$ cat src/rtl/mem_bus_arbiter.sv
// mem_bus_arbiter
//   Shares the single external memory port between NUM_REQ on-die requesters.
//   Round-robin arbitration, one outstanding access, fixed-latency memory.
//   FSM: IDLE -> ACCESS (WAIT_CYCLES+1 cycles) -> DONE -> IDLE. All outputs registered.
// Ports
//   clk, rst_n           clock, asynchronous active-low reset
//   req/req_we           per-requester request level and write flag
//   req_addr/req_wdata   packed per-requester address / write data
//   gnt/done             one-hot single-cycle accept / complete pulses
//   rdata                read data, valid in the done cycle of a read
//   mem_addr/mem_wdata   memory address and write data
//   mem_data_oe          enable for the Die-level mem_data driver
//   mem_rdata            data sampled from mem_data
//   mrd/mwr              memory read / write strobes
module mem_bus_arbiter #(
  parameter int unsigned NUM_REQ     = 2,
  parameter int unsigned ADDR_W      = 16,
  parameter int unsigned DATA_W      = 32,
  parameter int unsigned WAIT_CYCLES = 2
) (
  input  logic                      clk,
  input  logic                      rst_n,
  input  logic [NUM_REQ-1:0]        req,
  input  logic [NUM_REQ-1:0]        req_we,
  input  logic [NUM_REQ*ADDR_W-1:0] req_addr,
  input  logic [NUM_REQ*DATA_W-1:0] req_wdata,
  output logic [NUM_REQ-1:0]        gnt,
  output logic [NUM_REQ-1:0]        done,
  output logic [DATA_W-1:0]         rdata,
  output logic [ADDR_W-1:0]         mem_addr,
  output logic [DATA_W-1:0]         mem_wdata,
  output logic                      mem_data_oe,
  input  logic [DATA_W-1:0]         mem_rdata,
  output logic                      mrd,
  output logic                      mwr
);

  localparam int unsigned PTR_W = $clog2(NUM_REQ);
  localparam int unsigned PW1   = PTR_W + 1;
  localparam int unsigned CNT_W = $clog2(WAIT_CYCLES + 1) + 1;

  typedef enum logic [1:0] {S_IDLE, S_ACCESS, S_DONE} state_t;

  state_t               r_state,  w_state_nxt;
  logic [CNT_W-1:0]     r_cnt,    w_cnt_nxt;
  logic [PTR_W-1:0]     r_rr_ptr, w_ptr_nxt;
  logic [PTR_W-1:0]     r_winner, w_winner_nxt;
  logic                 r_we,     w_we_nxt;
  logic [NUM_REQ-1:0]   r_gnt,    w_gnt_nxt;
  logic [NUM_REQ-1:0]   r_done,   w_done_nxt;
  logic                 r_mrd,    w_mrd_nxt;
  logic                 r_mwr,    w_mwr_nxt;
  logic                 r_oe,     w_oe_nxt;
  logic [ADDR_W-1:0]    r_addr,   w_addr_nxt;
  logic [DATA_W-1:0]    r_wdata,  w_wdata_nxt;
  logic [DATA_W-1:0]    r_rdata,  w_rdata_nxt;

  logic [ADDR_W-1:0]    w_addr_arr  [NUM_REQ];
  logic [DATA_W-1:0]    w_wdata_arr [NUM_REQ];
  logic [PTR_W-1:0]     w_sel;
  logic                 w_found;
  logic [PW1-1:0]       w_cand;

  for (genvar g = 0; g < NUM_REQ; g++) begin : g_unpack
    assign w_addr_arr[g]  = req_addr[g*ADDR_W +: ADDR_W];
    assign w_wdata_arr[g] = req_wdata[g*DATA_W +: DATA_W];
  end

  // Scan rr_ptr, rr_ptr+1, ... wrapping at NUM_REQ; first set request wins.
  always_comb begin
    w_sel   = '0;
    w_found = 1'b0;
    w_cand  = '0;
    for (int unsigned i = 0; i < NUM_REQ; i++) begin
      w_cand = {1'b0, r_rr_ptr} + PW1'(i);
      if (w_cand >= PW1'(NUM_REQ)) w_cand = w_cand - PW1'(NUM_REQ);
      if (!w_found && req[w_cand[PTR_W-1:0]]) begin
        w_found = 1'b1;
        w_sel   = w_cand[PTR_W-1:0];
      end
    end
  end

  always_comb begin
    w_state_nxt  = r_state;
    w_cnt_nxt    = r_cnt;
    w_ptr_nxt    = r_rr_ptr;
    w_winner_nxt = r_winner;
    w_we_nxt     = r_we;
    w_gnt_nxt    = '0;
    w_done_nxt   = '0;
    w_mrd_nxt    = 1'b0;
    w_mwr_nxt    = 1'b0;
    w_oe_nxt     = 1'b0;
    w_addr_nxt   = r_addr;
    w_wdata_nxt  = r_wdata;
    w_rdata_nxt  = r_rdata;
    unique case (r_state)
      S_IDLE: begin
        if (w_found) begin
          w_winner_nxt     = w_sel;
          w_we_nxt         = req_we[w_sel];
          w_addr_nxt       = w_addr_arr[w_sel];
          w_wdata_nxt      = w_wdata_arr[w_sel];
          w_gnt_nxt[w_sel] = 1'b1;
          w_mrd_nxt        = ~req_we[w_sel];
          w_mwr_nxt        = req_we[w_sel];
          w_oe_nxt         = req_we[w_sel];
          w_cnt_nxt        = '0;
          w_state_nxt      = S_ACCESS;
        end
      end
      S_ACCESS: begin
        if (r_cnt == CNT_W'(WAIT_CYCLES)) begin
          // Last strobe cycle: strobes fall with done, read data captured.
          w_done_nxt[r_winner] = 1'b1;
          if (!r_we) w_rdata_nxt = mem_rdata;
          w_state_nxt = S_DONE;
        end else begin
          w_cnt_nxt = r_cnt + 1'b1;
          w_mrd_nxt = ~r_we;
          w_mwr_nxt = r_we;
          w_oe_nxt  = r_we;
        end
      end
      S_DONE: begin
        if (r_winner == PTR_W'(NUM_REQ - 1)) w_ptr_nxt = '0;
        else                                 w_ptr_nxt = r_winner + 1'b1;
        w_state_nxt = S_IDLE;
      end
      default: w_state_nxt = S_IDLE;
    endcase
  end

  always_ff @(posedge clk or negedge rst_n) begin
    if (!rst_n) begin
      r_state  <= S_IDLE;
      r_cnt    <= '0;
      r_rr_ptr <= '0;
      r_winner <= '0;
      r_we     <= 1'b0;
      r_gnt    <= '0;
      r_done   <= '0;
      r_mrd    <= 1'b0;
      r_mwr    <= 1'b0;
      r_oe     <= 1'b0;
      r_addr   <= '0;
      r_wdata  <= '0;
      r_rdata  <= '0;
    end else begin
      r_state  <= w_state_nxt;
      r_cnt    <= w_cnt_nxt;
      r_rr_ptr <= w_ptr_nxt;
      r_winner <= w_winner_nxt;
      r_we     <= w_we_nxt;
      r_gnt    <= w_gnt_nxt;
      r_done   <= w_done_nxt;
      r_mrd    <= w_mrd_nxt;
      r_mwr    <= w_mwr_nxt;
      r_oe     <= w_oe_nxt;
      r_addr   <= w_addr_nxt;
      r_wdata  <= w_wdata_nxt;
      r_rdata  <= w_rdata_nxt;
    end
  end

  assign gnt         = r_gnt;
  assign done        = r_done;
  assign rdata       = r_rdata;
  assign mem_addr    = r_addr;
  assign mem_wdata   = r_wdata;
  assign mem_data_oe = r_oe;
  assign mrd         = r_mrd;
  assign mwr         = r_mwr;

endmodule
$ cat config.mk
export PLATFORM = asap7
export DESIGN_NAME = mem_bus_arbiter
export DESIGN_NICKNAME = d
export VERILOG_FILES = /design/src/rtl/mem_bus_arbiter.sv
export SDC_FILE = /design/constraint.sdc
export NUM_CORES = 1
export LEC_CHECK = 0
export BUFFER_PORTS_ARGS = -buffer_cell BUFx3_ASAP7_75t_R
export CAP_MARGIN = 40
export CORE_ASPECT_RATIO = 1.75
export CORE_UTILIZATION = 53
export CORNER = TC
export DETAILED_ROUTE_END_ITERATION = 8
export PLACE_DENSITY = 0.87
export SETUP_SLACK_MARGIN = 15.0
export SYNTH_ARGS = -nofsm -noshare
export SYNTH_HDL_FRONTEND = slang
export SYNTH_SLANG_ARGS = --single-unit
$ cat constraint.sdc
# times in ps, capacitances in fF
create_clock -name clk -period 640 [get_ports clk]
set_input_delay 32 -clock clk [delete_from_list [all_inputs] [get_ports clk]]
set_output_delay 32 -clock clk [all_outputs]
set_load 0.5 [all_outputs]
# --- After elaboration in Yosys (flattened, before gate mapping) ---
# Cells that the tools add are included.
# W data, S select, Z words.
op_classes:
  muxes: 39
  magnitude_cmp: 9
  n_eq_ne: 6
  addsub: 5
  bitwise: 3
  reduce_logical: 10
op_table:
  columns: ["cell", "n"]
  rows:
  - ["$mux W32", 3]
  - ["$mux W16", 3]
  - ["$mux W1", 19]
  - ["$mux W2", 6]
  - ["$lt A1 B2 Y1 const B", 4]
  - ["$mux W3", 2]
  - ["$ne A2 B2 Y1 const B", 3]
  - ["$pmux W3 S2", 1]
  - ["$reduce_and A3 Y1", 2]
  - ["$ge A2 B2 Y1 const B", 2]
  - ["$pmux W1 S2", 2]
  - ["$pmux W2 S2", 1]
  - ["$reduce_and A2 Y1", 2]
  - ["$add A3 B1 Y3 const B", 1]
  - ["$eq A3 B2 Y1 const B", 1]
  - ["$logic_and A1 B1 Y1", 3]
  - ["$add A1 B1 Y2 const B", 1]
  - ["$demux W1 S1", 2]
  - ["$eq A2 B1 Y1 const B", 1]
  - ["$eq A2 B2 Y1 const B", 1]
  - ["$ge A1 B1 Y1 const B", 2]
  - ["$ge A1 B2 Y1 const B", 1]
  - ["$logic_not A2 Y1", 1]
  - ["$not A1 Y1", 2]
  - ["other kinds (5)", 6]
word_totals:
  reg_bits: 94
  word_cells: 84
  in_bits: 134
  out_inout_bits: 87

# --- Logic depth before layout (Yosys ltp) ---
# Gate-level depths: netlist (run 1).
logic_depth:
  depth_word: 14
  depth_mapped: 7
  mapped_depth_nobuf: 4

# --- Worst setup path before layout (run 1) ---
# OpenSTA, ideal clock, no wires.
synth_timing:
  path_type: "reg2reg"
  startpoint: "register r_cnt[0]"
  endpoint: "register r_rdata[0], in the netlist rdata[0]"
  arrival_ps: 219.1
  required_ps: 621.2
  setup_time_ps: 18.8
  n_path_buf: 3
  synth_period_minus_slack_ps: 237.8
  path_stages_with_launch: 8
  slack_ps: 402.2
  path_cell_list: "DFFASRHQNx1 -> BUFx6f -> NAND2x1 -> OR5x1 -> BUFx6f -> BUFx12f -> NAND2x1 -> OA21x2"
synth_via:
  elab_chain_cells: 2
synth_rtl:
  columns: ["element", "line_no", "source"]
  rows:
  - ["start: declaration", "45", "logic [CNT_W-1:0] r_cnt, w_cnt_nxt;"]
  - ["start signal: assignment", "152", "r_cnt <= w_cnt_nxt;"]
  - ["$eq A3 B2 Y1", "114", "if (r_cnt == CNT_W'(WAIT_CYCLES)) begin"]
  - ["$reduce_and A3 Y1 (no line)", null, null]
  - ["end signal: assignment", "163", "r_rdata <= w_rdata_nxt;"]
  - ["end: declaration", "56", "logic [DATA_W-1:0] r_rdata, w_rdata_nxt;"]
# No other way between the ends.
# A chain may end at the register's enable or synchronous reset.

# --- Worst setup path after layout (run 1) ---
layout_timing:
  startpoint: "register r_state[1]"
  endpoint: "register r_wdata[27], in the netlist mem_wdata[27]"
layout_via:
  elab_chain_cells: 2
layout_rtl:
  columns: ["element", "line_no", "source"]
  rows:
  - ["start: declaration", "44", "state_t r_state, w_state_nxt;"]
  - ["start signal: assignment", "151", "r_state <= w_state_nxt;"]
  - ["$logic_not A2 Y1", "98", "unique case (r_state)"]
  - ["$reduce_and A2 Y1 (no line)", null, null]
  - ["end signal: assignment", "162", "r_wdata <= w_wdata_nxt;"]
  - ["end: declaration", "55", "logic [DATA_W-1:0] r_wdata, w_wdata_nxt;"]
# No other way between the ends.

==> results of run 1 <==
[tightest hold or removal path, stage by stage]
cell    delay (ps)
BUFx2           15
BUFx3           16
OA21x2          22
[cell type report]
class,instances,area (um2),share of cell area (%)
repair buffers,334,28.1,28.7
tie cells,94,4.11,4.20
multi-input cells,212,21.3,21.8
clock inverters,3,0.233,0.238
well taps,106,3.09,3.16
inverters,93,4.07,4.16
flip-flops and latches,94,35.6,36.4
clock buffers,12,1.27,1.30
[kinds of logic (layout without fill, tap and decap cells)]
kind of cell / Yosys count / after routing / synth area share, %
AOI/OAI and AO/OA: 140 / 140 / 23.3
buffers and inverters: 123 / 442 / 11.0
and+or+nand+nor: 71 / 71 / 9.78
other: 1 / 94 / 0.0683
DFF: 94 / 94 / 55.6
xor gates and xnor gates: 1 / 1 / 0.250
[report_power, final]
group	total, mW	internal [mW]	switching (mW)	leakage, nW
registers	0.347	0.301	0.0462	16.7
logic	0.476	0.278	0.198	50.9
clock network	0.0928	0.0370	0.0558	1.77
total	0.917	0.617	0.300	69.4
[sequential cells by signal, summed over array words and instances (netlist names)]
register and flops:
done 2, mem_data_oe 1, r_winner 1, mem_wdata 32
r_we 1, mem_addr 16, r_state 2, r_cnt 3
mrd 1, r_rr_ptr 1, gnt 2, rdata 32
[what timing repair did]
action | in CTS | in global routing
setup buffers | 0 | 0
hold buffers | 93 | 16
endpoints found under the hold margin | 102 | 16
[Yosys cell counts]
master / n
AO32x1: 33
OR4x1: 1
OA211x2: 1
BUFx2: 21
AND3x1: 4
DFFASRHQNx1: 94
XOR2x2: 1
BUFx4f: 1
NAND2x1: 37
NOR2x1: 2
BUFx6f: 2
AOI22x1: 1
BUFx12f: 3
AO21x1: 50
AOI21x1: 1
AO22x1: 1
INVx1: 93
AND4x1: 1
OA22x2: 17
BUFx3: 3
TIEHIx1: 1
OR2x2: 2
AND2x2: 23
OR5x1: 1
OAI21x1: 2
OA21x2: 34
[layer usage]
layer / vias up / track usage, %
M1: 2127 / -
M2: 2980 / 22.2
M5: 0 / 7.03
M6: 0 / 0
M7: - / 0
M4: 153 / 4.63
M3: 537 / 26.9
[final timing paths]
path                                from            end  slack [ps]  cells after the start
min reg2reg                     r_winner        done[0]          68                      1
min                        mem_rdata[27]      rdata[27]           2                      3
max in group asynchronous          rst_n   mem_wdata[5]         515                      6
max reg2reg                   r_state[1]  mem_wdata[27]         293                      4
min in group asynchronous          rst_n  mem_wdata[24]           5                      4
max                           r_state[1]  mem_wdata[27]         293                      4
==> key figures, run 1 <==
Run status
  – Status: finished, final reports clean

Route
  – DRT Pass-1 Iters: 4
  – Vias: 5,797
  – Routed wire length: about 1800 um
  – Routed length on M2: 503 um
  – Top Metal Used: M5
  – M3 wire length: around 950 um
  – WL M4: 193 um
  – DR WL/cell: 1.90 um
  – Initial DRC Count: ~130
  – DRC violation count after routing: 0
  – DRT antenna net count: 0
  – Via density: 6.11

Placed design
  – Dpl hpwl: 1230 um
  – Setup WS pre-CTS: 302 ps
  – GP Congestion: 0.561
  – Placed Area: 88.1 um2
  – Port buffer count: 220
  – Placed Cells: 823

Timing
  – Post-route setup TNS: 0 ps
  – Fin. Hold Viols: 0
  – Layout Skew: ~4 ps
  – RSZ-0062 raised after global routing: false
  – Fin crit period: roughly 350 ps
  – Actual slew at the worst max-slew pin: 177 ps
  – Hold_ws: about 1.6 ps
  – Crit share post-route: roughly 54%
  – Max Clk Rate: 2.88 GHz
  – Worst rel slew slack: 44.6%
  – Final setup fails: 0
  – Max-slew violation count: 0
  – Worst Slack Setup Final: 293 ps

Cells and area
  – Commonest non-fill, non-tap cell in the layout: BUFx3
  – Proportion of layout cells with a drive suffix above 1: 50.7%
  – Finished Layout Cells: around 950
  – # fillers: 476
  – Final instance area: 97.8 um2
  – Final core occ: 82.8%
  – ANT cells: 0
  – Highest-count cells in the layout ignoring fill and taps: BUFx3, BUFx2, DFFASRHQNx1, TIEHIx1, INVx1
  – Area Overhead vs Synth: 52.7%
  – Nets: approximately 970

Worst setup path
  – CP peak stage delay: 75 ps
  – CP max-delay cell: DFFASRHQNx1
  – Crit path kind: flip-flop to flip-flop
  – Critical Path RT: 686 ps
  – Top Family by Delay on Critical Path: simple AND/OR/NAND/NOR gates
  – CP Capture Type: flip-flop
  – Buffers and inverters on the worst path: 0
  – Critical Path Fanout Max: 34
  – Setup crit start kind: flip-flop
  – Crit-path cells: AND2x2, OA21x2, AND2x2, AO21x1
  – Critical Path AT: 394 ps
  – CP dominant cell by count: AND2x2

Die
  – Core Area: ~120 um2
  – Die Height: ~17 um
  – Die X: 10.3 um
  – Row count: 53
  – Io pins: roughly 220
  – Initial core utilization: 54.2%
  – Die area: 171 um2

Logic synthesis
  – Post-synth top area share: 55.6%
  – Seq cells post-synth: 94
  – Yosys cell types: 26
  – Synth top area cells: DFFASRHQNx1, AO21x1, INVx1
  – Synthesized netlist cell count: 430
  – Synthesized area per cell: 0.149 um2
  – Syn Std Cell Area: about 64 um2
  – Yosys warnings: 1
  – Sequential area share after synthesis: 55.6%
  – Cell taking the most area after synthesis: DFFASRHQNx1

Clocking
  – Post-cts resize count: 0
  – Clk pin slew, worst setup/hold paths: 29 ps
  – CTS sink cnt: 94
  – CTS H-tree lvls: 3
  – Clock latency on the worst-skew pair: 63 ps
  – TritonCTS clock tree: done
  – Num CTS Buffers: 9
  – Root buffer cell: BUFx4
  – Clock Path Buffers: 2

Global routing
  – Largest net degree at the start of global routing: 59
  – Gr usage total: 12.4%
  – First-pass GRT wire length: 2760 um
  – Vias in the first global route: 5,723
  – Gr ovfl total: 0

Power
  – Leak: between 60 and 70 nW
  – VDD IR-drop max: approximately 0.0034 V
  – Power Density: 9370 nW/um2
  – Total power: a little over 0.9 mW

Hold path
  – Hold Path Class: input port to flip-flop

Flow run
  – MaxCap Viol Count: 0
No activity file was read; power rests on OpenSTA's default activity.
==> inputs of run 2 (changes only) <==
ABC_AREA = 1   (was default)
CORE_UTILIZATION = 47   (was 53)
PLACE_DENSITY = 0.79   (was 0.87)
clock period = 280 ps   (was 640 ps; I/O delays follow)
==> run 2 against run 1 <==
- critical path depth rose by 2
- global-route usage fell by 1.1 points
- setup slack got worse by 290 ps
- synthesized area rose by 27%
- sequential share of layout area fell by 9.8 points
==> key figures, run 2 <==
Timing
  – Fin. Hold Viols: 0 (unchanged)
  – Crit share post-route: 98.0% (+44 points)
  – Worst Slack Setup Final: 5.64 ps (-287 ps)
  – Max-slew violation count: 0 (unchanged)
  – Final setup fails: 0 (unchanged)
  – Layout Skew: 5.68 ps (+1.67 ps)
  – Worst rel slew slack: 55.8% (+11 points)
  – Actual slew at the worst max-slew pin: 141 ps (-35.9 ps)
  – Fin crit period: 274 ps (-73.1 ps)
  – Hold_ws: 1.49 ps (-0.130 ps)
  – Max Clk Rate: 3.64 GHz (+27%)

Logic synthesis
  – Yosys warnings: 1 (unchanged)
  – Yosys cell types: 22 (-15%)
  – Seq cells post-synth: 94 (unchanged)
  – Synth Flop Type: DFFASRHQNx1
  – Sequential area share after synthesis: 43.6% (-12 points)
  – Synthesized netlist cell count: 631 (+47%)
  – Cell taking the most area after synthesis: DFFASRHQNx1
  – Synth top area cells: DFFASRHQNx1, OAI21x1, NAND2x1
  – Synthesized area per cell: 0.129 um2 (-13%)
  – Most common cell in the netlist: INVx1
  – Syn Std Cell Area: 81.7 um2 (+27%)
  – Post-synth ARST share: 100% (unchanged)
  – Synth cell count leaders: INVx1, NAND2x1, DFFASRHQNx1, NOR2x1, OAI21x1
  – Post-synth top area share: 43.6% (-12 points)

Flow run
  – MaxCap Viol Count: 0 (unchanged)

Run status
  – Status: finished, final reports clean

Route
  – Via density: 5.76 (-5.8%)
  – DRT antenna net count: 0 (unchanged)
  – Vias: 8,076 (+39%)
  – DRC violation count after routing: 0 (unchanged)
  – DRT Pass-1 Iters: 3 (-1)
  – Initial DRC Count: 140 (+4.5%)
  – DR WL/cell: 1.75 um (-7.4%)
  – Routed wire length: 2460 um (+37%)

Cells and area
  – Highest-count cells in the layout ignoring fill and taps: BUFx2, BUFx3, INVx1
  – Final instance area: 134 um2 (+37%)
  – Area Overhead vs Synth: 64.0%
  – Nets: 1,403 (+44%)
  – # fillers: 751 (+58%)
  – Commonest non-fill, non-tap cell in the layout: BUFx2
  – ANT cells: 0 (unchanged)
  – Proportion of layout cells with a drive suffix above 1: 47.4% (-3.3 points)

Clocking
  – TritonCTS clock tree: done
  – Root buffer cell: BUFx4
  – CTS H-tree lvls: 3 (unchanged)
  – Clock Path Buffers: 2 (unchanged)
  – Num CTS Buffers: 9 (unchanged)
  – Clk pin slew, worst setup/hold paths: 30 ps (+2 ps)
  – Clock latency on the worst-skew pair: 68 ps (+5 ps)
  – CTS sink cnt: 94 (unchanged)

Power
  – VDD IR-drop max: 0.00708 V (+110%)
  – Power Density: 17,700 nW/um2 (+89%)
  – Leak: 99.6 nW (+44%)
  – Total power: 2.37 mW (+160%)

Worst setup path
  – Setup crit start kind: flip-flop
  – Reg-to-Reg Start: r_state[1]
  – Critical Path AT: 324 ps (-70 ps)
  – Worst Setup SP: r_state[1]
  – CP Capture Type: flip-flop
  – Crit path kind: flip-flop to flip-flop
  – Reg2Reg Setup Slack: 6 ps (-287 ps)
  – Critical Path RT: 329 ps (-357 ps)
  – Critical Path Fanout Max: 54 (+59%)

Hold path
  – Hold Path Class: input port to async pin

Global routing
  – Largest net degree at the start of global routing: 65 (+10%)
  – Gr usage total: 11.3% (-1.1 points)
  – Gr ovfl total: 0 (unchanged)
  – First-pass GRT wire length: 3320 um (+21%)
  – Vias in the first global route: 7,187 (+26%)

Placed design
  – Port buffer count: 220 (unchanged)
  – Dpl hpwl: 1420 um (+16%)
  – Placed Area: 108 um2 (+22%)
  – Setup WS pre-CTS: 25.2 ps (-277 ps)
  – GP Congestion: 0.550 (-2.0%)

Die
  – Io pins: 221 (unchanged)
  – Core Area: 172 um2 (+45%)
  – Die Height: 19.4 um (+18%)
  – Initial core utilization: 47.6% (-6.6 points)
  – Die area: 233 um2 (+36%)
  – Row count: 64 (+21%)
  – Die X: 12.0 um (+16%)
## run 2: final timing paths
path,to,cells after the start
min in group clk,mrd,6
min reg2reg,done[0],1
max reg2reg,mem_wdata[4],6
max,mem_wdata[4],6
min,rdata[24],5
max in group asynchronous,rdata[9],5
## run 2: power breakdown
part / total (mW) / internal, mW / switching, mW
sequential: 0.735 / 0.664 / 0.0712
combinational: 1.40 / 0.644 / 0.760
clock: 0.231 / 0.0817 / 0.150
## run 2: per-layer routing
layer / part of all wire, % / wire (um) / vias to the layer above / track usage (%)
M4: 8.9 / 220 / 175 / 3.21
M7: 0 / 0 / - / 0
M3: 56 / 1380 / 583 / 25.3
M6: 0 / 0 / 0 / 0
M2: 27 / 676 / 4230 / 20.6
M1: - / - / 3088 / -
M5: 7.4 / 183 / 0 / 5.39
## run 2: what timing repair did
action                                  in CTS  in global routing
setup buffers                                0                  2
endpoints found under the hold margin      113                 75
resized for setup                            0                  6
endpoints found under the setup margin       0                 17
hold buffers                               214                120
## run 2: cell type report
| type | instances | area, um2 | share of cell area [%] |
|---|---|---|---|
| timing repair buffer | 575 | 46.4 | 34.6 |
| multi-input combinational | 367 | 36.8 | 27.5 |
| sequential | 94 | 35.6 | 26.6 |
| inverter | 128 | 5.72 | 4.27 |
| tie | 94 | 4.11 | 3.07 |
| tap | 128 | 3.73 | 2.79 |
| clock buffer | 10 | 1.09 | 0.816 |
| clock inverter | 6 | 0.554 | 0.413 |
## run 2: cells by family (layout without fill, tap and decap cells)
family | Yosys count | in the layout | share of synthesized area [%]
buffers and inverters | 169 | 719 | 11.4
AO/OA/AOI/OAI | 142 | 142 | 20.2
flip-flops | 94 | 94 | 43.6
AND/OR/NAND/NOR | 225 | 225 | 24.7
other | 1 | 94 | 0.0535
## run 2: through the flow
step	cells	utilization [%]	TNS (ps)
2_1_floorplan	724	-	0
5_1_grt	1402	78.0	-159
3_5_place_dp	1050	62.7	0
3_3_place_gp	1050	62.7	0
6_report	1402	78.0	0
4_1_cts	1280	72.7	0
## run 2: worst max-delay path, stage by stage (launching register included)
cell and delay (ps):
DFFASRHQNx1 79, NAND2x1 20, NOR2x2 21, BUFx12f 36, OAI21x1 25, BUFx2 26
OAI21x1 12
==> inputs of run 3 (changes only) <==
CORE_UTILIZATION = 56   (was 47)
PLACE_DENSITY = 0.88   (was 0.79)
clock period = 320 ps   (was 280 ps; I/O delays follow)
==> run 3 against run 2 <==
- setup slack better by 10 ps
- first-iteration DRC count up 18%
- sequential power down 11%
- critical path depth up 1
- non-clock buffer count down 46
- final area down 3.0%
- utilization up 13 points
- largest power group unchanged
==> key figures, run 3 (synthesis results as in run 2) <==
Power
  – VDD IR-drop max: 0.00729 V (+3.0%)
  – Leak: 97.2 nW (-2.4%)
  – Power Density: 16,900 nW/um2 (-4.7%)

Placed design
  – Setup WS pre-CTS: 51.8 ps (+26.6 ps)
  – Placed Cells: 1,035 (-1.4%)
  – Placed Area: 107 um2 (-0.84%)
  – GP Congestion: 0.571 (+3.7%)
  – Dpl hpwl: 1490 um (+5.1%)
  – Port buffer count: 220 (unchanged)

Clocking
  – CTS sink cnt: 94 (unchanged)
  – TritonCTS clock tree: done
  – Clock Path Buffers: 2 (unchanged)
  – CTS H-tree lvls: 3 (unchanged)
  – Clk pin slew, worst setup/hold paths: 28 ps (-3 ps)
  – Num CTS Buffers: 9 (unchanged)
  – Clock latency on the worst-skew pair: 67 ps (about the same)
  – Root buffer cell: BUFx4

Route
  – DRT Pass-1 Iters: 4 (+1)
  – DR WL/cell: 2.08 um (+19%)
  – WL M4: 302 um (+37%)
  – Vias: 8,383 (+3.8%)
  – Routed wire length: 2800 um (+14%)
  – Routed length on M2: 716 um (+5.9%)
  – M3 wire length: 1560 um (+13%)
  – DRC violation count after routing: 0 (unchanged)
  – DRT antenna net count: 0 (unchanged)
  – Via density: 6.24 (+8.3%)
  – Initial DRC Count: 165 (+18%)

Timing
  – Fin crit period: 304 ps (+29.9 ps)
  – Actual slew at the worst max-slew pin: 182 ps (+41.0 ps)
  – Layout Skew: 5.47 ps (-0.216 ps)
  – Worst Slack Setup Final: 15.7 ps (+10.1 ps)
  – Worst rel slew slack: 43.0% (-13 points)
  – Final setup fails: 0 (unchanged)
  – Max Clk Rate: 3.29 GHz (-9.8%)
  – Max-slew violation count: 0 (unchanged)
  – RSZ-0062 raised after global routing: false
  – Fin. Hold Viols: 0 (unchanged)
  – Post-route setup TNS: 0 ps (unchanged)
  – Crit share post-route: 95.1% (-2.9 points)

Global routing
  – First-pass GRT wire length: 3660 um (+10%)
  – Gr ovfl total: 0 (unchanged)
  – Largest net degree at the start of global routing: 66 (+1.5%)
  – Vias in the first global route: 7,721 (+7.4%)
  – Gr usage total: 14.3% (+3.0 points)

Worst setup path
  – CP Capture Type: flip-flop
  – Reg2Reg Setup Slack: 16 ps (+10 ps)
  – Reg-to-Reg Start: r_state[1]
  – Critical Path Fanout Max: 54 (unchanged)
  – Setup crit start kind: flip-flop
  – FF-to-FF End: mem_addr[3]
  – Critical Path AT: 354 ps (+30 ps)
  – FF-to-FF path depth: 7 (+1)
  – Critical Path RT: 369 ps (+40 ps)
  – Crit path kind: flip-flop to flip-flop

Cells and area
  – # fillers: 403 (-46%)
  – Area of the multi-input gates: 36.7 um2 (-0.16%)
  – Proportion of layout cells with a drive suffix above 1: 45.4% (-2.1 points)
  – Nets: 1,357 (-3.3%)
  – ANT cells: 0 (unchanged)
  – Final instance area: 130 um2 (-3.0%)
  – Reg area: 35.6 um2 (unchanged)
  – Commonest non-fill, non-tap cell in the layout: BUFx2
  – Area Overhead vs Synth: 59.1%
  – Final core occ: 91.5% (+13 points)
  – Highest-count cells in the layout ignoring fill and taps: BUFx2, BUFx3, INVx1, NAND2x1
  – Finished Layout Cells: 1,344 (-4.1%)

Run status
  – Status: finished, final reports clean

Flow run
  – MaxCap Viol Count: 0 (unchanged)

Die
  – Die X: 11.1 um (-7.0%)
  – Die area: 200 um2 (-14%)
  – Core Area: 142 um2 (-17%)
  – Io pins: 221 (unchanged)
  – Row count: 58 (-9.4%)
  – Die Height: 18.0 um (-7.5%)
  – Initial core utilization: 57.5% (+9.9 points)

Hold path
  – Hold Path End: mem_addr[1]
  – Hold depth: 6
  – Hold Path Class: input port to flip-flop
  – Hold path startpoint: req_addr[1]
-- run 3: cell types whose count changed in the layout (fill, tap and decap cells not counted) --
cell     previous run  this run
BUFx4              10         9
BUFx8               1         3
BUFx2             334       294
BUFx3             228       227
INVx3               2         3
INVx4               4         0
NAND2x2             2         1
NAND2x1            94        95
BUFx6f              9         7
BUFx12f             1         0
-- run 3: per-stage QoR --
| step | power (mW) | hold slack [ps] |
|---|---|---|
| final | 2.19 | 2.26 |
| after detailed placement | 1.73 | 37.1 |
| after global routing | 2.25 | 0.962 |
| after floorplan | 1.38 | -5.16 |
| after global placement | 1.71 | 36.2 |
| after CTS | 2.07 | -18.0 |
-- run 3: critical path, cell delays in order, from the launching register on --
cell and delay (ps):
DFFASRHQNx1 85, NAND2x1 21, NOR2x2 18, BUFx8 60
OAI21x1 25, BUFx2 26, NAND2x1 11, BUFx2 19
-- run 3: timing repair --
item,CTS,global route
gates resized for setup,0,2
hold endpoints to repair,123,38
endpoints found under the setup margin,0,10
hold buffers,212,81
setup buffers,0,0
-- run 3: how the worst max path moves through the flow --
stage                from            to  depth (start not counted)
6_report       r_state[1]   mem_addr[3]                          7
5_1_grt          r_rr_ptr   mem_addr[5]                          7
4_1_cts        r_state[1]  mem_addr[14]                          7
3_5_place_dp   r_state[1]   mem_data_oe                          5
3_3_place_gp   r_state[1]      r_winner                          6
2_1_floorplan  r_state[1]          r_we                          6
-- run 3: final cells by class --
class	instances	share of cell area (%)
Clock buffer	13	1.21
Clock inverter	3	0.224
Inverter	128	4.38
Multi-Input combinational cell	367	28.2
Sequential cell	94	27.4
Tap cell	116	2.60
Tie cell	94	3.16
Timing Repair Buffer	529	32.8
-- run 3: where the power goes --
group	internal (mW)	switching (mW)	leakage [nW]	total [mW]
Clock	0.0959	0.123	2.35	0.219
Combinational	0.608	0.715	78.4	1.32
Sequential	0.581	0.0705	16.4	0.652
-- run 3: per-layer routing --
metal | vias up | GRT usage [%]
M3 | 813 | 32.3
M6 | 0 | 0
M2 | 4377 | 25.3
M7 | - | 0
M5 | 2 | 7.76
M4 | 195 | 4.08
M1 | 2996 | -
